[config.mk]
export PLATFORM = ihp-sg13g2
export DESIGN_NAME = dds_sweep_ctrl
export DESIGN_NICKNAME = d
export VERILOG_FILES = /design/src/rtl/dds_sweep_ctrl.sv
export SDC_FILE = /design/constraint.sdc
export NUM_CORES = 1
export LEC_CHECK = 0
export ABC_AREA = 1
export BUFFER_PORTS_ARGS = -buffer_cell sg13g2_buf_2
export CAP_MARGIN = 20
export CORE_UTILIZATION = 45
export DETAILED_ROUTE_END_ITERATION = 7
export PLACE_DENSITY = 0.68
export SETUP_SLACK_MARGIN = 0.1
export SYNTH_ARGS = -nofsm -noshare
export SYNTH_HDL_FRONTEND = slang
export SYNTH_SLANG_ARGS = --single-unit
[constraint.sdc]
create_clock -name clk -period 2.1 [get_ports clk]
set_clock_uncertainty 0.2 [all_clocks]
set_input_delay 0.315 -clock clk [delete_from_list [all_inputs] [get_ports clk]]
set_output_delay 0.315 -clock clk [all_outputs]
set_load 0.02 [all_outputs]
[src/rtl/dds_sweep_ctrl.sv]
// Linear FTW sweep sequencer for the DDS core: byte-wide register file, shadowed on start, stepping FTW with dwell.
// Latency: outputs registered, one cycle after start/abort/dwell expiry; no backpressure (outputs drive the DDS continuously).
`timescale 1ns/1ps
module dds_sweep_ctrl #(
    parameter int WIDTH   = 6,
    parameter int DWELL_W = 8
) (
    input  logic               clk,
    input  logic               rst_n,
    input  logic               cfg_we,
    input  logic [2:0]         cfg_addr,
    input  logic [7:0]         cfg_wdata,
    input  logic               start,
    input  logic               abort,
    output logic [WIDTH-1:0]   ftw_out,
    output logic [1:0]         wavesel_out,
    output logic [5:0]         amp_out,
    output logic               dds_en,
    output logic               busy,
    output logic               done,
    output logic               sweep_wrap
);

    typedef enum logic [1:0] {
        ST_IDLE = 2'd0,
        ST_RUN  = 2'd1,
        ST_HOLD = 2'd2
    } state_t;

    state_t state_q, state_d;

    logic [WIDTH-1:0]   reg_start, reg_stop, reg_step;
    logic [DWELL_W-1:0] reg_dwell;
    logic [5:0]         reg_amp;
    logic [3:0]         reg_ctrl;

    logic [WIDTH-1:0]   s_start, s_stop, s_step;
    logic [DWELL_W-1:0] s_dwell;
    logic [5:0]         s_amp;
    logic [1:0]         s_wavesel;
    logic               s_repeat, s_bounce;

    logic [WIDTH-1:0]   ftw_q, ftw_d;
    logic [DWELL_W-1:0] cnt_q, cnt_d;
    logic               leg_q, leg_d;
    logic               done_q, done_d;
    logic               wrap_q, wrap_d;
    logic               load_shadow;

    logic               fwd_up, mv_up;
    logic [WIDTH-1:0]   tgt, other;

    // One step toward tgt in WIDTH+1 bits so overflow/borrow clamps to the endpoint.
    function automatic logic [WIDTH-1:0] step_to(
        input logic [WIDTH-1:0] cur,
        input logic [WIDTH-1:0] stp,
        input logic [WIDTH-1:0] dst,
        input logic             up
    );
        logic [WIDTH:0] ext;
        ext = '0;
        if (up) begin
            ext = {1'b0, cur} + {1'b0, stp};
            if (ext > {1'b0, dst}) ext = {1'b0, dst};
        end else begin
            ext = {1'b0, cur} - {1'b0, stp};
            if (ext[WIDTH] || (ext < {1'b0, dst})) ext = {1'b0, dst};
        end
        return ext[WIDTH-1:0];
    endfunction

    always_ff @(posedge clk) begin
        if (!rst_n) begin
            reg_start <= '0;
            reg_stop  <= '0;
            reg_step  <= '0;
            reg_dwell <= '0;
            reg_amp   <= '0;
            reg_ctrl  <= '0;
        end else if (cfg_we) begin
            case (cfg_addr)
                3'd0:    reg_start <= cfg_wdata[WIDTH-1:0];
                3'd1:    reg_stop  <= cfg_wdata[WIDTH-1:0];
                3'd2:    reg_step  <= cfg_wdata[WIDTH-1:0];
                3'd3:    reg_dwell <= cfg_wdata[DWELL_W-1:0];
                3'd4:    reg_amp   <= cfg_wdata[5:0];
                3'd5:    reg_ctrl  <= cfg_wdata[3:0];
                default: ;
            endcase
        end
    end

    always_ff @(posedge clk) begin
        if (!rst_n) begin
            s_start   <= '0;
            s_stop    <= '0;
            s_step    <= '0;
            s_dwell   <= '0;
            s_amp     <= '0;
            s_wavesel <= '0;
            s_repeat  <= 1'b0;
            s_bounce  <= 1'b0;
        end else if (load_shadow) begin
            s_start   <= reg_start;
            s_stop    <= reg_stop;
            s_step    <= reg_step;
            s_dwell   <= reg_dwell;
            s_amp     <= reg_amp;
            s_wavesel <= reg_ctrl[1:0];
            s_repeat  <= reg_ctrl[2];
            s_bounce  <= reg_ctrl[3];
        end
    end

    // leg_q=0: heading to STOP; leg_q=1: bounce return leg heading to START.
    assign fwd_up = (s_stop >= s_start);
    assign mv_up  = fwd_up ^ leg_q;
    assign tgt    = leg_q ? s_start : s_stop;
    assign other  = leg_q ? s_stop  : s_start;

    always_comb begin
        state_d     = state_q;
        ftw_d       = ftw_q;
        cnt_d       = cnt_q;
        leg_d       = leg_q;
        done_d      = 1'b0;
        wrap_d      = 1'b0;
        load_shadow = 1'b0;
        if (abort) begin
            state_d = ST_IDLE;
            ftw_d   = '0;
            cnt_d   = '0;
            leg_d   = 1'b0;
        end else if (start && (state_q != ST_RUN)) begin
            state_d     = ST_RUN;
            ftw_d       = reg_start;
            cnt_d       = reg_dwell;
            leg_d       = 1'b0;
            load_shadow = 1'b1;
        end else if (state_q == ST_RUN) begin
            if (cnt_q != '0) begin
                cnt_d = cnt_q - DWELL_W'(1);
            end else begin
                cnt_d = s_dwell;
                if (ftw_q == tgt) begin
                    if (s_bounce) begin
                        leg_d  = ~leg_q;
                        ftw_d  = step_to(ftw_q, s_step, other, ~mv_up);
                        wrap_d = 1'b1;
                    end else if (s_repeat) begin
                        leg_d  = 1'b0;
                        ftw_d  = s_start;
                        wrap_d = 1'b1;
                    end else begin
                        state_d = ST_HOLD;
                        done_d  = 1'b1;
                    end
                end else begin
                    ftw_d = step_to(ftw_q, s_step, tgt, mv_up);
                end
            end
        end
    end

    always_ff @(posedge clk) begin
        if (!rst_n) begin
            state_q <= ST_IDLE;
            ftw_q   <= '0;
            cnt_q   <= '0;
            leg_q   <= 1'b0;
            done_q  <= 1'b0;
            wrap_q  <= 1'b0;
        end else begin
            state_q <= state_d;
            ftw_q   <= ftw_d;
            cnt_q   <= cnt_d;
            leg_q   <= leg_d;
            done_q  <= done_d;
            wrap_q  <= wrap_d;
        end
    end

    assign ftw_out     = (state_q == ST_IDLE) ? '0 : ftw_q;
    assign wavesel_out = (state_q == ST_IDLE) ? reg_ctrl[1:0] : s_wavesel;
    assign amp_out     = (state_q == ST_IDLE) ? reg_amp : s_amp;
    assign dds_en      = (state_q != ST_IDLE);
    assign busy        = (state_q == ST_RUN);
    assign done        = done_q;
    assign sweep_wrap  = wrap_q;

endmodule

Word-level counts from Yosys, hierarchy flattened

Cells that the tools add are included.

Memories kept: 0
Output and inout bits: 18
Register bits after elaboration: 91
Input port bits: 16
Latch bits: 0
Bits in read-only memories: 0
Logic and storage cells: 106
Memory bits (writable): 0

Multiplexer cells: 33
$mul: 0
Divide/modulo/power cells: 0
Reductions and logical operators: 24
Equality and inequality tests: 12
Shift operators: 0
Bitwise logic cells: 8
$lt $le $gt $ge: 5
Add/subtract/negate cells: 3

Operator list:

| operator                                          | count |
|---|---|
| two-way mux 6 bit                                 | 16 |
| two-way mux 8 bit                                 | 3 |
| greater-than comparator 7 x 6 -> 1 bit            | 2 |
| < comparator 7 x 6 -> 1 bit                       | 2 |
| two-way mux 1 bit                                 | 13 |
| AND reduction 2 bit                               | 6 |
| AND reduction 5 bit                               | 2 |
| nonzero test 2 bit                                | 4 |
| nonzero test 8 bit                                | 1 |
| subtractor 8 x 1 -> 8 bit (second input constant) | 1 |
| adder 6 x 6 -> 7 bit                              | 1 |
| inverter 1 bit                                    | 7 |
| OR reduction 7 bit                                | 1 |
| subtractor 6 x 6 -> 7 bit                         | 1 |
| == test 3 x 2 -> 1 bit (second input constant)    | 2 |
| == test 3 bit (second input constant)             | 2 |
| == test 6 bit                                     | 1 |
| greater-or-equal comparator 6 bit                 | 1 |
| != test 2 x 1 -> 1 bit (second input constant)    | 3 |
| OR reduction 6 bit                                | 1 |
| != test 4 bit (second input constant)             | 1 |
| AND reduction 4 bit                               | 1 |
| == test 3 x 1 -> 1 bit (second input constant)    | 1 |
| zero test 3 bit                                   | 1 |
| other kinds (10)                                  | 11 |

Depth between registers and ports, before layout

Gate-level depths: netlist of run 1.

Depth in word-level cells: 10
Gate-level depth with buffers: 24
Gate-level depth less buffers: 23

Worst setup path after synthesis of run 1

No wires, ideal clock.

Path type: reg-to-reg
From: register leg_q
To: register ftw_q[0]
Setup time: 0.123 ns
Setup slack: 0.306 ns
Period minus slack after synthesis: 1.794 ns
Buffers on the path: 2
Cell stages (with the launch flop): 20
Arrival time: 1.471 ns
Required time: 1.777 ns
Cells stage by stage: dfrbpq_1 > buf_8 > nand2_1 > o21ai_1 > buf_1 > nand2_1 > nand2_1 > nand2b_2 > a21oi_2 > nand2_1 > nand2_1 > nand2_2 > nand2_2 > nand3_1 > nand2_2 > nand2_2 > and3_1 > nor3_2 > nand2b_1 > a21oi_2

Word-level cells in the longest chain between the ends: 10
Elaborated cells between the ends (all ways): 23
Those cells by class: order compare: 4; eq/ne: 2; mux: 13; bitwise: 1; reduce/logical: 3

RTL lines:

| element                     | line | RTL |
|---|---|---|
| from (decl)                 | 45   | `logic leg_q, leg_d;` |
| from (signal assigned)      | 177  | `leg_q <= leg_d;` |
| two-way mux 6 bit           | 119  | `assign other = leg_q ? s_stop : s_start;` |
| < comparator 7 x 6 -> 1 bit | 67   | `if (ext[WIDTH] \|\| (ext < {1'b0, dst})) ext = {1'b0, dst};` |
| logical OR 1 bit            | 67   |  |
| two-way mux 6 bit           | 67   |  |
| two-way mux 6 bit           | 62   | `if (up) begin` |
| two-way mux 6 bit           | 146  | `if (s_bounce) begin` |
| two-way mux 6 bit           | 145  | `if (ftw_q == tgt) begin` |
| two-way mux 6 bit           | 141  | `if (cnt_q != '0) begin` |
| two-way mux 6 bit           | 140  | `end else if (state_q == ST_RUN) begin` |
| two-way mux 6 bit           | 134  | `end else if (start && (state_q != ST_RUN)) begin` |
| to (signal assigned)        | 175  | `ftw_q <= ftw_d;` |
| to (decl)                   | 43   | `logic [WIDTH-1:0] ftw_q, ftw_d;` |

Parallel ways exist; a longest one is shown, timed or not. The select of a mux whose other input is x is not followed.
A chain may end at the register's enable or synchronous reset.

Final worst setup path of run 1

From: register ftw_q[1]
To: register ftw_q[2]

Word-level cells in the longest chain between the ends: 10
Elaborated cells between the ends (all ways): 22
Those cells by class: add/sub: 2; order compare: 4; eq/ne: 2; mux: 11; reduce/logical: 3

RTL lines:

| element                     | line | RTL |
|---|---|---|
| subtractor 6 x 6 -> 7 bit   | 66   | `ext = {1'b0, cur} - {1'b0, stp};` |
| < comparator 7 x 6 -> 1 bit | 67   |  |
| logical OR 1 bit            | 67   |  |
| two-way mux 6 bit           | 67   |  |
| two-way mux 6 bit           | 62   |  |
| two-way mux 6 bit           | 146  |  |
| two-way mux 6 bit           | 145  |  |
| two-way mux 6 bit           | 141  |  |
| two-way mux 6 bit           | 140  |  |
| two-way mux 6 bit           | 134  |  |

Parallel ways exist; a longest one is shown, timed or not. The select of a mux whose other input is x is not followed.

==> results of run 1 <==
==> Yosys cell counts, types with 2 or more instances <==
cell type  count
a21o_1         2
a21oi_1      119
a21oi_2        9
a221oi_1       6
a22oi_1       10
and2_1         3
buf_1         35
buf_2          2
buf_8          6
dfrbpq_1      91
inv_1         98
inv_2          7
nand2_1       98
nand2_2       35
nand2b_1       6
nand2b_2       2
nand3_1       44
nand4_1        2
nor2_1        48
nor2_2        12
nor2b_1        8
nor3_2         2
o21ai_1      109
xnor2_1       16
xor2_1         4
==> layout make-up <==
cell class,instances,share of cell area
clock buffer,17,0.0590
clock inverter,5,0.00214
inverter,106,0.0468
multi-input combinational,539,0.399
sequential,91,0.352
tie,91,0.0520
timing repair buffer,140,0.0895
==> sequential cells by signal (all words and copies together), names as in the netlist <==
register    count
s_wavesel       2
reg_start       6
done            1
s_repeat        1
reg_amp         6
sweep_wrap      1
ftw_q           6
reg_dwell       8
cnt_q           8
s_amp           6
s_start         6
s_step          6
reg_stop        6
s_dwell         8
reg_ctrl        4
state_q         2
s_bounce        1
leg_q           1
s_stop          6
reg_step        6
==> path summary, 6_finish.rpt <==
path,slack (ns),startpoint,endpoint
worst min register to register,0.09,reg_stop[3],reg_stop[3]
worst max register to register,0.08,ftw_q[1],ftw_q[2]
worst min-delay path,0.02,cfg_wdata[7],reg_dwell[7]
worst max-delay path,0.08,ftw_q[1],ftw_q[2]
==> through the flow <==
stage / util / cells / setup TNS [ns] / worst slack [ns]
finish: 0.568 / 989 / 0 / 0.0829
global route: 0.568 / 989 / -0.255 / -0.0565
CTS: 0.557 / 972 / 0 / 0.101
detailed placement: 0.517 / 935 / -0.0961 / -0.0375
global placement: 0.517 / 935 / -0.128 / -0.0568
floorplan: - / 870 / 0 / 0.306
==> where the power goes <==
part | internal, mW | switching (mW)
Combinational | 0.314 | 0.553
Clock | 1.15 | 0.522
Sequential | 2.45 | 0.0373
==> layer usage <==
metal   wire [µm]  vias up  share of wire  global-route usage
Metal1          -     2962              -                   -
Metal2      10600     2330           0.52               0.193
Metal3       9190      100           0.45               0.128
Metal4        606        0          0.030                   0
Metal5          0        -              0                   0
==> cell families (layout without fill, tap and decap cells) <==
logic type / after synthesis / after routing / share of synthesized area
flip-flops: 91 / 91 / 0.427
other: 1 / 91 / 0.000695
buffers and inverters: 149 / 268 / 0.0966
AO/OA/AOI/OAI: 255 / 255 / 0.232
XOR/XNOR: 20 / 20 / 0.0278
AND/OR/NAND/NOR: 264 / 264 / 0.216
==> timing repair <==
item / CTS / global route
gates cloned: 0 / 0
gates resized for setup: 4 / 30
setup buffers: 15 / 17
endpoints found under the setup margin: 6 / 9
pin swaps: 9 / 22
==> worst register-to-register path: stages (launching register included) <==
cell      delay (ns)
dfrbpq_2        0.23
xnor2_1         0.13
buf_2           0.12
xnor2_1         0.11
nand2_1         0.08
nand2b_2        0.05
a21oi_2         0.09
nand2_2         0.06
nand2_2         0.04
nand2_2         0.05
nand2_2         0.03
nand3_1         0.11
nand2_2         0.10
buf_1           0.09
a21oi_2         0.05
o21ai_1         0.05
nand3_1         0.12
nand2_1         0.06
nand2_2         0.05
nor2_2          0.04
nor2_1          0.03
==> results.cfg, run 1 <==
[pwr]
vdd_drop_max_mv = 7.56
total_power_mw = 5.02
leakagePower_nw = 661
p_per_area_nw_per_um2 = 395

[yosys]
synth_cell_types = 31
synth_largest_area_cell = dfrbpq_1
synthTopCellsByArea = dfrbpq_1, a21oi_1, o21ai_1
synth_warnings = 1
synthCells = 780
netlist_area_um2 = 10400
syn_area_per_cell_um2 = 13.4
synth_top_cell_area_share = 0.427
ys_seq_area_frac = 0.427
synth-seq-cells = 91
synth_top_flop_cell = dfrbpq_1

[timing]
drv_fanout = 1
relSlewSlack = 0.830
hold_ws_ns = 0.0244
rsz0062_at_grt = yes
max_freq_ghz = 0.496
finalCritPeriodShare = 0.961
period_minus_slack_ns = 2.02
finalHoldViolCount = 0
setup_viol = 0
tightest_slew_ns = 0.427
drv_slew = 0

[worst_setup_path]
crit_fanout = 6
worst_path_largest_cell_delay_ns = 0.23
path_depth = 20
crit_family = simple AND/OR/NAND/NOR gates
critical_path_buf_inv_count = 2
start_kind = register
cp_cell_sequence = xnor2_1, buf_2, xnor2_1, nand2_1, nand2b_2, a21oi_2, nand2_2, nand2_2, nand2_2, nand2_2, nand3_1, nand2_2, buf_1, a21oi_2, o21ai_1, nand3_1, nand2_1, nand2_2, nor2_2, nor2_1
cp_slowest_cell = dfrbpq_2
path_class = register to register
reg2reg_depth = 20
endpoint_kind = register
required_ns = 2.08
cpMostUsedCell = nand2_2
arrival_ns = 2.00

[routing]
wl_mm = 20.4
routed_via_density = 5.45
via_count = 5392
drt_iter0_markers = 289
drc_errors = 0
firstDrtPassIters = 4
ant_nets = 0
routedWlPerCell_um = 20.6

[global_routing]
gr-total-overflow = 0
grt_pass1_wl_mm = 32.6
grt_usage = 0.0785
antenna_found_initial = 0
grt_max_degree = 17
grt_pass1_vias = 5352

[die]
initial_core_util = 0.467
die_w_um = 187
io_pins = 34
die-area_um2 = 35100
core_area_um2 = 22400
tap_cells = 0
die_y_um = 187
row_count = 39

[layout]
final_cell_area_um2 = 12700
multiInputGateArea_um2 = 5070
final_cell_mix = a21oi_1, o21ai_1, inv_1
register_area_um2 = 4470
layout-drive-gt1-share = 0.171
final_common_cell = a21oi_1
fillers = 1305
final_nets = 1002
area_growth_pct = 21.7
num_antenna_cells = 0

[place]
gp_congestion = 0.498
placed_area_um2 = 11600
io_buffer_count = 33
hpwl_mm = 16.3

[clock_network]
clk-insertion-delay-late_ns = 0.30
cts_tree = built
cts_hold_buf = 0
clk_pin_slew_ns = 0.03
cts_buffers = 17
clock-root-buffer = buf_8
cts.sinks = 91
cts_buffer_depth = 2
cts_max_level = 4

[run]
drv_cap = 0

[status]
status = complete, but fails checks
failed_checks = max-fanout violations

[min_path]
min_delay_path_depth = 3
hp-class = primary input to register
Power figures use the tool's default switching activity.
==> inputs of run 2 (changes only) <==
--- a/config.mk
+++ b/config.mk
@@ -9,8 +9,8 @@
 export BUFFER_PORTS_ARGS = -buffer_cell sg13g2_buf_2
 export CAP_MARGIN = 20
 export CORE_UTILIZATION = 45
+export CTS_CLUSTER_SIZE = 4
 export DETAILED_ROUTE_END_ITERATION = 7
-export PLACE_DENSITY = 0.68
 export SETUP_SLACK_MARGIN = 0.1
 export SYNTH_ARGS = -nofsm -noshare
 export SYNTH_HDL_FRONTEND = slang
==> run 2 against run 1 <==
  * The flow still finishes with violations (max-fanout violations)
  * Die area is the same
  * Fmax is 2.9% lower
  * Routed wire length grew 6.0%
  * Via count up 3.9%
  * Non-clock buffer count rose by 9
  * Critical path type unchanged
  * Largest power group unchanged
==> results.cfg, run 2 (synthesis results as in run 1) <==
[clock_network]
clk-insertion-delay-late_ns = 0.30
cts_buffer_depth = 2
clock-root-buffer = buf_8
cts.sinks = 91
clk_pin_slew_ns = 0.03
cts_tree = built
cts_buffers = 17
cts_max_level = 4

[global_routing]
grt_max_degree = 17
grt_pass1_wl_mm = 34.4
grt_pass1_vias = 5587
gr-total-overflow = 0
grt_usage = 0.0830
antenna_found_initial = 0

[routing]
routed_via_density = 5.61
firstDrtPassIters = 4
via_count = 5601
drc_errors = 0
routedWlPerCell_um = 21.6
wl_mm = 21.6
ant_nets = 0
dr_wl_metal4_um = 715
drt_iter0_markers = 265
wl_metal3_mm = 9.60
wl_metal2_mm = 11.3

[worst_setup_path]
worst_path_largest_cell_delay_ns = 0.23
reg2reg_depth = 22
endpoint_kind = register
cp_slowest_cell = dfrbpq_2
rr_endpoint = ftw_q[4]
path_class = register to register
crit_fanout = 6
cpMostUsedCell = nand2_2
required_ns = 2.08
r2r_slack_ns = 0.02
cp_cell_sequence = xor2_1, nand2_2, nand2_1, nand2_2, nand2_2, nand2_2, buf_1, nand2_2, inv_2, nor2_1, a21oi_2, a21oi_2, nand2_2, nand2_2, buf_1, nand2_1, nand3_1, nand3_1, nand2_1, nand2_2, nand2_2, a21oi_2
start_kind = register
arrival_ns = 2.06
r2r-start = ftw_q[1]

[pwr]
vdd_drop_max_mv = 8.32
p_int_mw = 3.92
sw_frac_of_total = 0.223
power_frac_clock = 0.332
leakagePower_nw = 657
combPwrFrac = 0.174
p_per_area_nw_per_um2 = 397
power_frac_seq = 0.494
p_switching_mw = 1.13

[layout]
fillers = 1313
num_antenna_cells = 0
final_nets = 1011
instances_no_fill = 998
final_common_cell = a21oi_1
area_growth_pct = 21.8
layout-drive-gt1-share = 0.152
final_cell_mix = a21oi_1, o21ai_1, inv_1
biggestRegsByFlops = cnt_q x8, reg_dwell x8, s_dwell x8

[timing]
fin_ws_ns = 0.0234
tightest_slew_ns = 0.425
drv_fanout = 1
setup_viol = 0
rsz0062_at_grt = yes
drv_slew = 0
period_minus_slack_ns = 2.08
finalCritPeriodShare = 0.989
finalHoldViolCount = 0
relSlewSlack = 0.830
max_freq_ghz = 0.482

[status]
status = complete, but fails checks
failed_checks = max-fanout violations

[min_path]
min_delay_path_depth = 3
hp-class = primary input to register
min_from = rst_n
hold_end = s_amp[0]

[die]
tap_cells = 0
die_y_um = 187
core_area_um2 = 22400
row_count = 39
initial_core_util = 0.467
die-area_um2 = 35100
die_w_um = 187
io_pins = 34

[place]
io_buffer_count = 33
gp_congestion = 0.499
dp_slack_ns = -0.0258
hpwl_mm = 16.6
dp_cells = 925

[run]
drv_cap = 0
## run 2: power groups by stage
stage                     Sequential, mW  Clock (mW)  Combinational [mW]
final                               2.49        1.68               0.878
after global routing                2.49        1.77               0.977
after CTS                           2.49        1.71               0.811
after detailed placement            2.51           0               0.759
after global placement              2.51           0               0.749
after floorplan                     2.49           0               0.571
## run 2: worst max-delay path by stage
stage	start	end	slack (ns)
final	ftw_q[1]	ftw_q[4]	0.02
after global placement	ftw_q[1]	ftw_q[2]	0.03
after global routing	s_step[1]	ftw_q[2]	-0.09
after floorplan	leg_q	ftw_q[0]	0.31
after CTS	s_step[1]	ftw_q[2]	0.09
after detailed placement	ftw_q[1]	ftw_q[2]	-0.03
## run 2: repair_timing
item                                    4_1_cts  5_1_grt
gates resized for setup                      12       13
endpoints found under the hold margin         0        2
setup buffers                                28       21
hold buffers                                  0        2
pin swaps                                    10       21
endpoints found under the setup margin        6       11
## run 2: final cells by class
type                            instances  area (µm²)  area share
Clock buffer                           17         749      0.0589
Timing Repair Buffer                  149        1180      0.0932
Sequential cell                        91        4470       0.351
Clock inverter                          5        27.2     0.00214
Inverter                              106         601      0.0472
Multi-Input combinational cell        539        5030       0.395
Tie cell                               91         660      0.0519
## run 2: through the flow
| stage | cell area, µm² | setup TNS [ns] | power, mW | utilization | hold WS (ns) |
|---|---|---|---|---|---|
| 2_1_floorplan | 11100 | 0 | 3.07 | - | 0.0690 |
| 3_3_place_gp | 11500 | 0 | 3.26 | 0.512 | 0.0793 |
| 3_5_place_dp | 11500 | -0.0371 | 3.27 | 0.512 | 0.0833 |
| 4_1_cts | 12500 | 0 | 5.01 | 0.558 | 0.00143 |
| 5_1_grt | 12700 | -0.403 | 5.25 | 0.569 | 0.0382 |
| 6_report | 12700 | 0 | 5.04 | 0.569 | 0.0396 |
## run 2: per-layer routing
metal	vias to the layer above	part of all wire	track usage
Metal1	2979	-	-
Metal2	2502	0.52	0.206
Metal5	-	0	0
Metal4	0	0.033	0
Metal3	120	0.44	0.133
## run 2: worst max-delay path: cells and delay by family (launching register included)
family,cells,cell delay (ns)
xor gates and xnor gates,1,0.14
DFF,1,0.23
AOI/OAI and AO/OA,3,0.20
buffers and inverters,3,0.22
and+or+nand+nor,15,0.96
